**config.mk**
```make
export PLATFORM = ihp-sg13g2
export DESIGN_NAME = analyzer_settings_ctrl
export DESIGN_NICKNAME = d
export VERILOG_FILES = /design/src/rtl/analyzer_settings_ctrl.sv
export SDC_FILE = /design/constraint.sdc
export NUM_CORES = 1
export LEC_CHECK = 0
export BUFFER_PORTS_ARGS = -buffer_cell sg13g2_buf_1
export CELL_PAD_IN_SITES_DETAIL_PLACEMENT = 2
export CELL_PAD_IN_SITES_GLOBAL_PLACEMENT = 2
export CORE_MARGIN = 17
export CORE_UTILIZATION = 25
export DETAILED_ROUTE_END_ITERATION = 10
export MAX_ROUTING_LAYER = Metal4
export PLACE_DENSITY = 0.5
export SLEW_MARGIN = 30
export SYNTH_ARGS = -nofsm -noshare
export SYNTH_HDL_FRONTEND = slang
export SYNTH_SLANG_ARGS = --single-unit
```
**constraint.sdc**
```tcl
create_clock -name clk -period 5.12 [get_ports clk]
set_clock_uncertainty 0.05 [all_clocks]
set_input_delay 0.512 -clock clk [delete_from_list [all_inputs] [get_ports clk]]
set_output_delay 0.512 -clock clk [all_outputs]
set_load 0.005 [all_outputs]
```
**src/rtl/analyzer_settings_ctrl.sv**
```systemverilog
// Front-panel settings controller for a logic analyzer: debounced buttons with
// auto-repeat drive timebase preset, channel selection and per-channel trigger kinds.
module analyzer_settings_ctrl #(
    parameter int CHANNELS        = 16,
    parameter int N_PRESETS       = 32,
    parameter int DEBOUNCE_CYCLES = 50000,
    parameter int REPEAT_DELAY    = 25000000,
    parameter int REPEAT_PERIOD   = 5000000,
    parameter int LONG_PRESS      = 100000000
) (
    input  logic                          clk,
    input  logic                          rst,
    input  logic                          faster,
    input  logic                          slower,
    input  logic                          chan_next,
    input  logic                          chan_prev,
    input  logic                          trig_toggle,
    output logic [$clog2(N_PRESETS)-1:0]  PRESET_INDEX,
    output logic [$clog2(CHANNELS)-1:0]   CURRENT_CHANNEL,
    output logic [2*CHANNELS-1:0]         TRIGGER_KIND,
    output logic                          SETTINGS_CHANGED
);
    localparam int PW   = $clog2(N_PRESETS);
    localparam int CW   = $clog2(CHANNELS);
    localparam int NB   = 5;
    localparam int NR   = 4;
    localparam int DW   = $clog2(DEBOUNCE_CYCLES + 1);
    localparam int RMAX = (REPEAT_DELAY > REPEAT_PERIOD) ? REPEAT_DELAY : REPEAT_PERIOD;
    localparam int RW   = $clog2(RMAX + 1);
    localparam int HW   = $clog2(LONG_PRESS + 1);

    localparam logic [DW-1:0] DB_LAST    = DW'(DEBOUNCE_CYCLES - 1);
    localparam logic [RW-1:0] RPT_FIRST  = RW'(REPEAT_DELAY);
    localparam logic [RW-1:0] RPT_NEXT   = RW'(REPEAT_PERIOD);
    localparam logic [HW-1:0] HOLD_LIMIT = HW'(LONG_PRESS);
    localparam logic [PW-1:0] PRESET_MAX = PW'(N_PRESETS - 1);
    localparam logic [CW-1:0] CHAN_MAX   = CW'(CHANNELS - 1);

    typedef enum logic [1:0] {IDLE, HELD, CLEARED} trig_state_t;

    // bit order: 0 faster, 1 slower, 2 chan_next, 3 chan_prev, 4 trig_toggle
    logic [NB-1:0] btn_raw;
    logic [NB-1:0] sync_p0, sync_p1;
    logic [NB-1:0] acc_p2, acc_p3;
    logic [DW-1:0] db_cnt [NB];
    logic [NB-1:0] press;
    logic [RW-1:0] rpt_cnt [NR];
    logic [NR-1:0] rpt_started;
    logic [NR-1:0] rpt_evt;
    logic [NR-1:0] ev;

    trig_state_t   state, state_nxt;
    logic [HW-1:0] hold_cnt;
    logic          hold_clr, hold_inc, toggle_evt, clear_evt;

    logic [PW-1:0]         preset_nxt;
    logic [CW-1:0]         chan_nxt;
    logic [2*CHANNELS-1:0] kind_nxt;

    assign btn_raw = {trig_toggle, chan_prev, chan_next, slower, faster};

    // Synchroniser and debouncer: idle level is 1 (released)
    always_ff @(posedge clk or posedge rst) begin
        if (rst) begin
            sync_p0 <= '1;
            sync_p1 <= '1;
            acc_p2  <= '1;
            acc_p3  <= '1;
            for (int b = 0; b < NB; b++) db_cnt[b] <= '0;
        end else begin
            sync_p0 <= btn_raw;
            sync_p1 <= sync_p0;
            acc_p3  <= acc_p2;
            for (int b = 0; b < NB; b++) begin
                if (sync_p1[b] == acc_p2[b]) begin
                    db_cnt[b] <= '0;
                end else if (db_cnt[b] == DB_LAST) begin
                    acc_p2[b] <= sync_p1[b];
                    db_cnt[b] <= '0;
                end else begin
                    db_cnt[b] <= db_cnt[b] + 1'b1;
                end
            end
        end
    end

    assign press = acc_p3 & ~acc_p2;

    // Auto-repeat: counter is 0 on the press cycle, so the first repeat lands REPEAT_DELAY later
    always_comb begin
        for (int b = 0; b < NR; b++) begin
            rpt_evt[b] = ~acc_p2[b] & (rpt_started[b] ? (rpt_cnt[b] == RPT_NEXT)
                                                      : (rpt_cnt[b] == RPT_FIRST));
        end
    end

    always_ff @(posedge clk or posedge rst) begin
        if (rst) begin
            rpt_started <= '0;
            for (int b = 0; b < NR; b++) rpt_cnt[b] <= '0;
        end else begin
            for (int b = 0; b < NR; b++) begin
                if (acc_p2[b]) begin
                    rpt_cnt[b]     <= '0;
                    rpt_started[b] <= 1'b0;
                end else if (rpt_evt[b]) begin
                    rpt_cnt[b]     <= RW'(1);
                    rpt_started[b] <= 1'b1;
                end else begin
                    rpt_cnt[b] <= rpt_cnt[b] + 1'b1;
                end
            end
        end
    end

    assign ev = press[NR-1:0] | rpt_evt;

    // Trigger toggle: short press toggles on release, long hold clears every channel
    always_ff @(posedge clk or posedge rst) begin
        if (rst) begin
            state    <= IDLE;
            hold_cnt <= '0;
        end else begin
            state <= state_nxt;
            if (hold_clr)      hold_cnt <= '0;
            else if (hold_inc) hold_cnt <= hold_cnt + 1'b1;
        end
    end

    always_comb begin
        state_nxt  = state;
        hold_clr   = 1'b0;
        hold_inc   = 1'b0;
        toggle_evt = 1'b0;
        clear_evt  = 1'b0;
        case (state)
            IDLE: begin
                if (press[4]) begin
                    state_nxt = HELD;
                    hold_clr  = 1'b1;
                end
            end
            HELD: begin
                if (acc_p2[4]) begin
                    state_nxt  = IDLE;
                    toggle_evt = 1'b1;
                end else if (hold_cnt == HOLD_LIMIT) begin
                    state_nxt = CLEARED;
                    clear_evt = 1'b1;
                end else begin
                    hold_inc = 1'b1;
                end
            end
            CLEARED: begin
                if (acc_p2[4]) state_nxt = IDLE;
            end
            default: state_nxt = IDLE;
        endcase
    end

    // Settings update; toggle uses the channel selected before any change this cycle
    always_comb begin
        preset_nxt = PRESET_INDEX;
        if (ev[0]) begin
            if (PRESET_INDEX != PRESET_MAX) preset_nxt = PRESET_INDEX + 1'b1;
        end else if (ev[1]) begin
            if (PRESET_INDEX != '0) preset_nxt = PRESET_INDEX - 1'b1;
        end

        chan_nxt = CURRENT_CHANNEL;
        if (ev[2])      chan_nxt = (CURRENT_CHANNEL == CHAN_MAX) ? '0 : CURRENT_CHANNEL + 1'b1;
        else if (ev[3]) chan_nxt = (CURRENT_CHANNEL == '0) ? CHAN_MAX : CURRENT_CHANNEL - 1'b1;

        kind_nxt = TRIGGER_KIND;
        if (clear_evt) begin
            kind_nxt = '0;
        end else if (toggle_evt) begin
            for (int c = 0; c < CHANNELS; c++) begin
                if (CW'(c) == CURRENT_CHANNEL) kind_nxt[2*c +: 2] = TRIGGER_KIND[2*c +: 2] + 2'd1;
            end
        end
    end

    always_ff @(posedge clk or posedge rst) begin
        if (rst) begin
            PRESET_INDEX     <= '0;
            CURRENT_CHANNEL  <= '0;
            TRIGGER_KIND     <= '0;
            SETTINGS_CHANGED <= 1'b0;
        end else begin
            PRESET_INDEX     <= preset_nxt;
            CURRENT_CHANNEL  <= chan_nxt;
            TRIGGER_KIND     <= kind_nxt;
            SETTINGS_CHANGED <= (preset_nxt != PRESET_INDEX) || (chan_nxt != CURRENT_CHANNEL) ||
                                (kind_nxt != TRIGGER_KIND);
        end
    end
endmodule
```
---- Word-level counts from Yosys, hierarchy flattened ----
Cells that the tools add are included.
storage, ports and cells
  register bits ........................... 275
  bits in latches ......................... 0
  memory bits (writable) .................. 0
  ROM bits ................................ 0
  input bits .............................. 7
  output and inout bits ................... 42
  logic and storage cells ................. 206
  memories ................................ 0
cells by class
  add/sub/neg operators ................... 30
  multiply operators ...................... 0
  divide/modulo/power cells ............... 0
  order comparisons ....................... 0
  equal/unequal tests ..................... 44
  shift-type cells ........................ 0
  multiplexer cells ....................... 73
  bitwise operators ....................... 16
  reductions and logical operators ........ 16
operator list
  cell                                                                count
  25-bit two-way mux                                                  8
  16-bit two-way mux                                                  10
  25-bit by 1-bit adder with 25-bit output (second input constant)    4
  25-bit by 23-bit == test with 1-bit output (second input constant)  4
  25-bit == test (second input constant)                              4
  16-bit by 1-bit adder with 16-bit output (second input constant)    5
  16-bit == test (second input constant)                              5
  32-bit two-way mux                                                  2
  27-bit two-way mux                                                  2
  2-bit two-way mux                                                   20
  2-bit by 1-bit adder with 2-bit output (second input constant)      16
  4-bit == test (first input constant)                                8
  32-bit != test                                                      1
  27-bit by 1-bit adder with 27-bit output (second input constant)    1
  27-bit == test (second input constant)                              1
  1-bit two-way mux                                                   22
  5-bit two-way mux                                                   4
  3-bit by 4-bit == test with 1-bit output (first input constant)     4
  4-bit two-way mux                                                   4
  2-bit AND reduction                                                 5
  2-bit nonzero test                                                  5
  1-bit inverter                                                      9
  2-bit by 4-bit == test with 1-bit output (first input constant)     2
  2-bit one-hot mux with 3 select lines                               1
  other kinds (23)                                                    32

---- Depth between registers and ports, before layout ----
Gate-level depths: netlist of the first run.
  depth after elaboration ................. 9
  gate-level depth with buffers ........... 10

---- Worst setup path after synthesis of the first run ----
OpenSTA, ideal clock, no wires.
  path type ............................... reg2reg
  from .................................... register hold_cnt[9]
  to ...................................... register hold_cnt[20]
  library setup time ...................... 0.126 ns
  arrival ................................. 1.232 ns
  required time ........................... 4.944 ns
  slack ................................... 3.712 ns
  cell stages (with the launch flop) ...... 10
  period minus slack after synthesis ...... 1.408 ns
  cell sequence ........................... dfrbpq_1 or4_2 nor4_1 nand3_1 buf_2 nand4_1 buf_2 buf_4 nand3b_1 a21oi_1
between the ends
  cells in the longest elaborated chain, start to end .. 5
  elaborated cells on any way between the ends .. 8
  classes of those cells .................. add/sub (1); eq/ne (1); mux (5); reduce/logical (1)
ends and longest elaborated chain
  item                                                                                              RTL line  text
  start: declaration                                                                                53        logic [HW-1:0] hold_cnt;
  start signal: assignment                                                                          126       else if (hold_inc) hold_cnt <= hold_cnt + 1'b1;
  parallel branches: the longest is 5 deep, another holds 27-bit by 1-bit adder with 27-bit output  --
Several ways; the timed one is not identified. The select of a mux whose other input is x is not followed.
A chain may end at the register's enable or synchronous reset.

---- Final worst setup path of the first run ----
  from .................................... register acc_p2[4]
  to ...................................... register hold_cnt[17]
between the ends
  cells in the longest elaborated chain, start to end .. 5
  elaborated cells on any way between the ends .. 8
  classes of those cells .................. mux (5); bitwise (2); reduce/logical (1)
ends and longest elaborated chain
  item                                                             RTL line  text
  start: declaration                                               44        logic [NB-1:0] acc_p2, acc_p3;
  start signal: indexed assignment                                 78        acc_p2[b] <= sync_p1[b];
  5-bit inverter                                                   87        assign press = acc_p3 & ~acc_p2;
  5-bit bitwise AND                                                87
  1-bit two-way mux                                                138       if (press[4]) begin
  1-bit two-way mux                                                136       case (state)
  27-bit two-way mux / 2-bit nonzero test (equally long branches)  --
Parallel ways exist; a longest one is shown, timed or not.

==> results of run 1 <==
==> power groups by stage <==
stage                     sequential [mW]  combinational [mW]  clock (mW)
after floorplan                      2.97              0.0328           0
after global placement               2.95              0.0547           0
after detailed placement             2.95              0.0553           0
after CTS                            2.93              0.0555        2.16
after global routing                 2.93              0.0610        2.25
final                                2.93              0.0522        2.12
==> stage by stage <==
stage               utilization  power (mW)  cell area (um2)  instances  setup WS [ps]
finish                    0.279        5.10            27600       1528           3180
global route              0.279        5.24            27600       1528           2970
CTS                       0.279        5.15            27600       1528           3140
detailed placement        0.256        3.01            25300       1478           2890
global placement          0.256        3.01            25300       1478           2880
floorplan                     -        3.00            25000       1427           2000
==> routing by layer <==
metal   up-vias  wire length [um]
Metal1     5198                 -
Metal2     4618             26800
Metal3       19             21000
Metal4        0               141
Metal5        -                 0
==> cell usage in the layout, fill, tap and decap left out, types with 7 or more instances in the layout <==
| cell | count |
|---|---|
| nand2_1 | 106 |
| dfrbpq_1 | 275 |
| xnor2_1 | 91 |
| or2_1 | 9 |
| nor2b_1 | 20 |
| and2_1 | 46 |
| nand3b_1 | 7 |
| nor4_1 | 41 |
| nand4_1 | 70 |
| mux2_1 | 14 |
| buf_1 | 127 |
| a21o_1 | 9 |
| inv_1 | 51 |
| buf_16 | 50 |
| nand3_1 | 64 |
| o21ai_1 | 25 |
| nand2b_1 | 24 |
| nor3_1 | 30 |
| xor2_1 | 129 |
| a21oi_1 | 21 |
| nor2_1 | 253 |
| and4_1 | 23 |
| nor4_2 | 7 |
==> worst max path at each step <==
stage,startpoint,endpoint,slack (ps),cells after the start
after floorplan,rst,CURRENT_CHANNEL[0]$_DFF_PP0_,2000,1
final,acc_p2[4]$_DFFE_PP1P_,hold_cnt[17]$_DFFE_PP0P_,3180,7
after global routing,acc_p2[4]$_DFFE_PP1P_,hold_cnt[17]$_DFFE_PP0P_,2970,7
after detailed placement,rst,db_cnt[77]$_DFF_PP0_,2890,8
after CTS,acc_p2[4]$_DFFE_PP1P_,hold_cnt[17]$_DFFE_PP0P_,3140,7
after global placement,rst,db_cnt[77]$_DFF_PP0_,2880,8
==> registers in the layout (all words and copies together) (netlist names), 4 cells and up <==
name,count
acc_p3,5
acc_p2,5
sync_p0,5
PRESET_INDEX,5
rpt_cnt,100
rpt_started,4
sync_p1,5
hold_cnt,27
CURRENT_CHANNEL,4
db_cnt,80
TRIGGER_KIND,32
==> layout make-up <==
type	instances	share of cell area
Multi-Input combinational cell	1023	0.385
Clock buffer	50	0.0823
Inverter	52	0.0103
Sequential cell	275	0.489
Timing Repair Buffer	128	0.0338
==> critical path: stages, from the launching register on <==
cell and delay, ps:
dfrbpq_1 280, inv_1 130, nor2_1 250, buf_1 200, nand4_1 360, buf_1 240
nor3_1 140, mux2_1 180
==> cells by family (layout without fill, tap and decap cells) <==
group | Yosys count | after routing | synth area share
simple gates | 721 | 721 | 0.258
flops | 275 | 275 | 0.540
xor+xnor | 220 | 220 | 0.128
buf+inv | 129 | 230 | 0.0355
compound gates | 67 | 67 | 0.0275
mux | 15 | 15 | 0.0117
==> results_dict.tcl, run 1 <==
set metrics [dict create \
    grt_max_degree 9 \
    crit_path_end_kind "flop" \
    clock_latency_ps 280 \
    overflow 0 \
    postCtsSetupRepairBufs 0 \
    use_metal4 0 \
    start_util 0.252 \
    hold_path_class "flop to flop" \
    io_buffers 48 \
    drc 0 \
    synth_top_area_share 0.540 \
    fmax_mhz 516 \
    seq_area_um2 13500 \
    synth_area_leaders "dfrbpq_1 54%, xor2_1 7.5%, nor2_1 7.4%, xnor2_1 5.3%, nand2_1 3.1%" \
    cts_resized 0 \
    numCtsBuffers 44 \
    slew_headroom 0.805 \
    core-area_um2 98900 \
    postSynthCellCount 1427 \
    drt_pass1_iterations 4 \
    routed_wl_um 48000 \
    gp_congestion 0.597 \
    cp.arrival_ps 2040 \
    diodes 0 \
    use_metal2 0.127 \
    p_switching_mw 0.740 \
    clk_pin_slew_ps 20 \
    avgViaCountPerCell 6.44 \
    vias 9835 \
    powerDensity_nw_per_um2 185 \
    ys_dominant_reg_cell "dfrbpq_1" \
    ff2ff_setup_slack_ps 3180 \
    synth.most_common_cell "dfrbpq_1" \
    multi_input_area_um2 10600 \
    seqPwrFrac 0.575 \
    syn_avg_cell_area_um2 17.5 \
    rsz0062_at_grt "false" \
    area_growth_pct 10.4 \
    setup_viol 0 \
    nets 1531 \
    grt_pass1_vias 11200 \
    cts.sinks 275 \
    die_w_um 350 \
    io_pins 49 \
    timing.setup.tns_ps 0 \
    busiest_layer "Metal2" \
    h-tree-depth 3 \
    grt_first_pass_wirelength_um 76800 \
    wire_per_inst_um 31.4 \
    internal_power_mw 4.35 \
    worst_setup_path_start_kind "flop" \
    min_period_over_period 0.378 \
    clock_path_buffers 3 \
    syn-num-nets 1434 \
    cp_data_required_time_ps 5230 \
    drv_fanout 0 \
    yosys_register_bits 275 \
    finalHoldViolCount 0 \
    netlist-cell-type-count 34 \
    timing.max_cap.violations 0 \
    min-delay-start "sync_p0[3]$_DFF_PP1_" \
    die_y_um 350 \
    yosysWarnings 1 \
    worstReg2RegEnd "hold_cnt[17]$_DFFE_PP0P_" \
    drt_iter0_drc 323 \
    grt_usage 0.0719 \
    drive_above_1_share 0.0445 \
    n_tap_cell 0 \
    antenna_found_initial 1 \
    worstPathMaxFanout 8 \
    period_minus_slack_ps 1940 \
    synthTopCellsByCount "275 x dfrbpq_1, 253 x nor2_1, 129 x xor2_1, 106 x nand2_1, 91 x xnor2_1" \
    p_sw_frac 0.145 \
    cts_tree "built" \
    seq_area_frac_synth 0.540 \
    holdPathStages 0 \
    worst_pin_slew_ps 488 \
    dp_hpwl_um 35900 \
    final_max_slew_viol_count 0 \
    antenna_left 0 \
    ir_drop_mv 4.31 \
    rows 83 \
    synth_area_leader_cell "dfrbpq_1" \
    holdBufCountCts 0 \
    gr-usage-metal3 0.0851 \
    status "finished, final reports clean" \
    clock-root-buffer "buf_16" \
    p_leak_nw 4550 \
    min_to "sync_p1[3]$_DFF_PP1_" \
    die_area_um2 123000 \
    critPathKind "flop to flop" \
    r2r_start "acc_p2[4]$_DFFE_PP1P_" \
    ff2ff_path_depth 7 \
    synthesis.area_um2 25000 \
    num-fill-cells 6841 \
    clock_power_share 0.415 \
    whs_ps 141 \
    p_comb_frac 0.010 \
]
Power figures use the tool's default switching activity.
==> run 2: changes to the inputs <==
- clock period: 5.12 -> 1.7 ns (I/O delays scaled with it)
==> run 2 against run 1 <==
Net effect: sequential power rose to 3.0 times the previous value; critical path type unchanged; maximum frequency is 25% higher; clock power rose to 3.0 times the previous value; global-route usage increased by 0.18 points; design area up 2.2%; largest cell class unchanged; first-iteration DRC count rose by 5.9%.
==> results_dict.tcl, run 2 (synthesis results as in run 1) <==
set metrics [dict create \
    status "finished, final reports clean" \
    overflow 0 \
    worst_pin_slew_ps 359 \
    diodes 0 \
    total_power_mw 15.4 \
    min_to "sync_p1[0]$_DFF_PP1_" \
    drc 0 \
    timing.max_cap.violations 0 \
    die_w_um 350 \
    io_buffers 48 \
    gp_congestion 0.584 \
    core-area_um2 98900 \
    h-tree-depth 3 \
    die_area_um2 123000 \
    clock_latency_ps 280 \
    critPathKind "flop to flop" \
    period_minus_slack_ps 1550 \
    routed_wl_um 49200 \
    final_area_um2 28200 \
    fin_ws_ps 145 \
    n_tap_cell 0 \
    drv_fanout 0 \
    slew_headroom 0.857 \
    rsz0062_at_grt "true" \
    drt_iter0_drc 342 \
    clock-root-buffer "buf_16" \
    numCtsBuffers 44 \
    rows 83 \
    place_ws_ps -4.60 \
    whs_ps 144 \
    powerDensity_nw_per_um2 546 \
    cts_tree "built" \
    largest-register "rpt_cnt" \
    final_max_slew_viol_count 0 \
    placed_cells 1526 \
    ir_drop_mv 8.40 \
    crit_path_top_delay_cell "and4_1" \
    cts.sinks 275 \
    worstReg2RegEnd "SETTINGS_CHANGED$_DFF_PP0_" \
    r2r_start "hold_cnt[22]$_DFFE_PP0P_" \
    drive_above_1_share 0.0575 \
    clk_pin_slew_ps 20 \
    wirelength_metal2_um 27300 \
    grt_max_degree 9 \
    antenna_left 0 \
    routed.top_layer "Metal4" \
    dr_wl_metal4_um 202 \
    antenna_found_initial 0 \
    cp_data_required_time_ps 1800 \
    worstPathMaxFanout 8 \
    final-instance-count-excl-fill 1583 \
    path_cells "nand3_1 > nor4_2 > and4_1 > buf_2 > o21ai_1 > nand4_1" \
    holdPathStages 0 \
    final_common_cell "dfrbpq_1" \
    ff2ff_path_depth 6 \
    slowest_delay_ps 300 \
    io_pins 49 \
    area_growth_pct 12.8 \
    avgViaCountPerCell 6.23 \
    cp.arrival_ps 1660 \
    ff2ff_setup_slack_ps 150 \
    fmax_mhz 643 \
    hold_path_class "flop to flop" \
    clock_path_buffers 3 \
    grt_first_pass_wirelength_um 78000 \
    reg_top3 "rpt_cnt x100, db_cnt x80, TRIGGER_KIND x32" \
    wl_metal3_um 21700 \
    dpl_cell_area_um2 25800 \
    mostFrequentLayoutCells "275 x dfrbpq_1, 253 x nor2_1, 157 x buf_1" \
    finalHoldViolCount 0 \
    largest_reg_flops 100 \
    dp_hpwl_um 37200 \
    min-delay-start "sync_p0[0]$_DFF_PP1_" \
    grt_usage 0.0737 \
    worst_setup_path_start_kind "flop" \
    vias 9870 \
    min_period_over_period 0.915 \
    grt_pass1_vias 11400 \
    wire_per_inst_um 31.1 \
    p_leak_nw 4510 \
    setup_viol 0 \
    die_y_um 350 \
    start_util 0.252 \
    drt_pass1_iterations 4 \
    nets 1586 \
    crit_path_end_kind "flop" \
]
-- run 2: timing repair --
| action | 4_1_cts | 5_1_grt |
|---|---|---|
| setup buffers | 0 | 2 |
| endpoints found under the hold margin | 5 | 0 |
| pin swaps | 0 | 2 |
| endpoints found under the setup margin | 1 | 23 |
| hold buffers | 5 | 0 |
| resized for setup | 1 | 2 |
-- run 2: worst max-delay path: cells and delay by family (launching register included) --
family | cells | cell delay (ps)
AO/OA/AOI/OAI | 1 | 170
buffers and inverters | 1 | 180
flip-flops | 1 | 210
AND/OR/NAND/NOR | 4 | 810
-- run 2: area by class of cell --
type / count / area [um2]
repair buffers: 183 / 1500
flip-flops and latches: 275 / 13500
inverters: 52 / 288
multi-input cells: 1023 / 10600
clock buffers: 50 / 2270
fillers: 6837 / 70800
-- run 2: where the power goes --
part           switching (mW)  internal [mW]
logic                   0.127         0.0548
registers              0.0220           8.80
clock network            2.09           4.27
-- run 2: per-stage QoR --
stage	utilization	setup TNS [ps]
global placement	0.260	0
finish	0.285	0
CTS	0.284	0
global route	0.285	-14.1
detailed placement	0.260	-4.60
floorplan	-	0
-- run 2: how the worst max path moves through the flow --
stage | endpoint | start | cells after the start
after floorplan | CURRENT_CHANNEL[0]$_DFF_PP0_ | rst | 1
final | SETTINGS_CHANGED$_DFF_PP0_ | hold_cnt[22]$_DFFE_PP0P_ | 6
after detailed placement | SETTINGS_CHANGED$_DFF_PP0_ | hold_cnt[22]$_DFFE_PP0P_ | 6
after CTS | SETTINGS_CHANGED$_DFF_PP0_ | hold_cnt[2]$_DFFE_PP0P_ | 6
after global placement | SETTINGS_CHANGED$_DFF_PP0_ | hold_cnt[22]$_DFFE_PP0P_ | 6
after global routing | SETTINGS_CHANGED$_DFF_PP0_ | hold_cnt[22]$_DFFE_PP0P_ | 6
-- run 2: metal layers --
layer | global-route usage | up-vias
Metal3 | 0.0879 | 39
Metal4 | 0.000275 | 0
Metal2 | 0.129 | 4504
Metal1 | - | 5327
Metal5 | - | -
==> run 3: changes to the inputs <==
==> constraint.sdc (replaced) <==
create_clock -name clk -period 1.7 [get_ports clk]
set_clock_uncertainty 0.05 [all_clocks]
set_input_delay 0.255 -clock clk [delete_from_list [all_inputs] [get_ports clk]]
set_output_delay 0.255 -clock clk [all_outputs]
set_load 0.005 [all_outputs]
==> run 3 against run 2 <==
Net effect: sequential share of layout area is 0.21 points lower; die area unchanged; worst setup slack improved by 16 ps; power is 0.29% higher; critical path depth grew 1; first-iteration DRC count fell by 27%; core utilization grew 0.13 points; critical path type unchanged; highest routed layer unchanged; global-route usage rose by 0.060 points; non-clock buffer count up 13.
==> results_dict.tcl, run 3 (synthesis results as in run 1) <==
set metrics [dict create \
    status "finished, final reports clean" \
    vias 10000 \
    start_util 0.252 \
    die_area_um2 123000 \
    worst_setup_path_start_kind "flop" \
    final_common_cell "dfrbpq_1" \
    p_sw_frac 0.148 \
    wl_metal3_um 22500 \
    io_buffers 48 \
    grt_usage 0.0743 \
    drive_above_1_share 0.0602 \
    min_period_over_period 0.905 \
    largest-register "rpt_cnt" \
    p_comb_frac 0.012 \
    drv_fanout 0 \
    largest_reg_flops 100 \
    worstPathMaxFanout 4 \
    cp_data_required_time_ps 1790 \
    n_tap_cell 0 \
    slew_headroom 0.842 \
    rows 83 \
    use_metal4 0 \
    cts.sinks 275 \
    dpl_cell_area_um2 25900 \
    h-tree-depth 3 \
    dp_hpwl_um 37400 \
    reg_top3 "rpt_cnt x100, db_cnt x80, TRIGGER_KIND x32" \
    mostFrequentLayoutCells "274 x dfrbpq_1, 253 x nor2_1, 167 x buf_1" \
    clock_power_share 0.416 \
    wirelength_metal2_um 27000 \
    area_growth_pct 13.4 \
    grt_pass1_vias 11500 \
    dr_wl_metal4_um 386 \
    drt_iter0_drc 250 \
    cts_tree "built" \
    final_max_slew_viol_count 0 \
    seqPwrFrac 0.572 \
    antenna_found_initial 0 \
    wire_per_inst_um 31.3 \
    core-area_um2 98900 \
    timing.setup.tns_ps 0 \
    use_metal2 0.129 \
    fmax_mhz 650 \
    io_pins 49 \
    grt_max_degree 9 \
    busiest_layer "Metal2" \
    setup_viol 0 \
    clock_latency_ps 280 \
    grt_first_pass_wirelength_um 78600 \
    critPathKind "flop to flop" \
    finalHoldViolCount 0 \
    cp.arrival_ps 1630 \
    ir_drop_mv 7.72 \
    nets 1599 \
    numCtsBuffers 44 \
    p_switching_mw 2.28 \
    drc 0 \
    worst_pin_slew_ps 397 \
    clock-root-buffer "buf_16" \
    period_minus_slack_ps 1540 \
    final_area_um2 28300 \
    clk_pin_slew_ps 30 \
    overflow 0 \
    die_w_um 350 \
    internal_power_mw 13.1 \
    drt_pass1_iterations 4 \
    gr-usage-metal3 0.0901 \
    p_leak_nw 4510 \
    crit_path_end_kind "flop" \
    ff2ff_setup_slack_ps 160 \
    hold_path_class "input pin to flop" \
    powerDensity_nw_per_um2 545 \
    routed_wl_um 49900 \
    utilization 0.286 \
    die_y_um 350 \
    avgViaCountPerCell 6.28 \
    gp_congestion 0.602 \
    diodes 0 \
    antenna_left 0 \
    clock_path_buffers 3 \
    timing.max_cap.violations 0 \
]
[run 3: path summary, 6_finish.rpt]
path | start | end | cells past startpoint
max in group asynchronous | rst | db_cnt[66]$_DFF_PP0_ | 5
min in group asynchronous | rst | sync_p0[4]$_DFF_PP1_ | 2
setup reg to reg | hold_cnt[14]$_DFFE_PP0P_ | hold_cnt[1]$_DFFE_PP0P_ | 7
hold / removal | trig_toggle | sync_p0[4]$_DFF_PP1_ | 2
hold reg to reg | sync_p0[0]$_DFF_PP1_ | sync_p1[0]$_DFF_PP1_ | 0
setup / recovery | hold_cnt[14]$_DFFE_PP0P_ | hold_cnt[1]$_DFFE_PP0P_ | 7
[run 3: worst max-delay path: stages, from the launching register on]
cell,delay [ps]
dfrbpq_1,220
and4_1,240
and4_1,190
nand3_1,180
buf_1,130
nand2_1,110
mux2_1,190
o21ai_1,90
[run 3: through the flow]
| stage | worst slack (ps) | instances | hold WS [ps] | power (mW) |
|---|---|---|---|---|
| after floorplan | 292 | 1427 | 134 | 8.99 |
| after global placement | 70.9 | 1537 | 136 | 9.08 |
| after detailed placement | 43.0 | 1537 | 135 | 9.08 |
| after CTS | 33.8 | 1591 | 11.9 | 15.6 |
| after global routing | -2.16 | 1596 | 21.8 | 15.8 |
| final | 161 | 1596 | 55.9 | 15.4 |
[run 3: layout make-up]
type,count,area (um2)
fillers,6828,70600
flip-flops and latches,275,13500
multi-input cells,1023,10600
clock buffers,50,2270
repair buffers,196,1630
inverters,52,296
[run 3: layer usage]
metal   vias up  share of wire
Metal5        -              0
Metal4        0         0.0077
Metal3       20           0.45
Metal2     4661           0.54
Metal1     5338              -
[run 3: repair_timing]
| action | CTS | global route |
|---|---|---|
| hold buffers | 4 | 0 |
| gates resized for setup | 0 | 5 |
| endpoints found under the setup margin | 0 | 7 |
| setup buffers | 0 | 5 |
| hold endpoints to repair | 4 | 0 |
[run 3: power by group through the flow]
stage          registers [mW]  logic (mW)  clock network (mW)
5_1_grt                  8.82       0.214                6.80
3_3_place_gp             8.89       0.189                   0
4_1_cts                  8.82       0.198                6.55
6_report                 8.82       0.187                6.41
2_1_floorplan            8.89      0.0990                   0
3_5_place_dp             8.89       0.192                   0
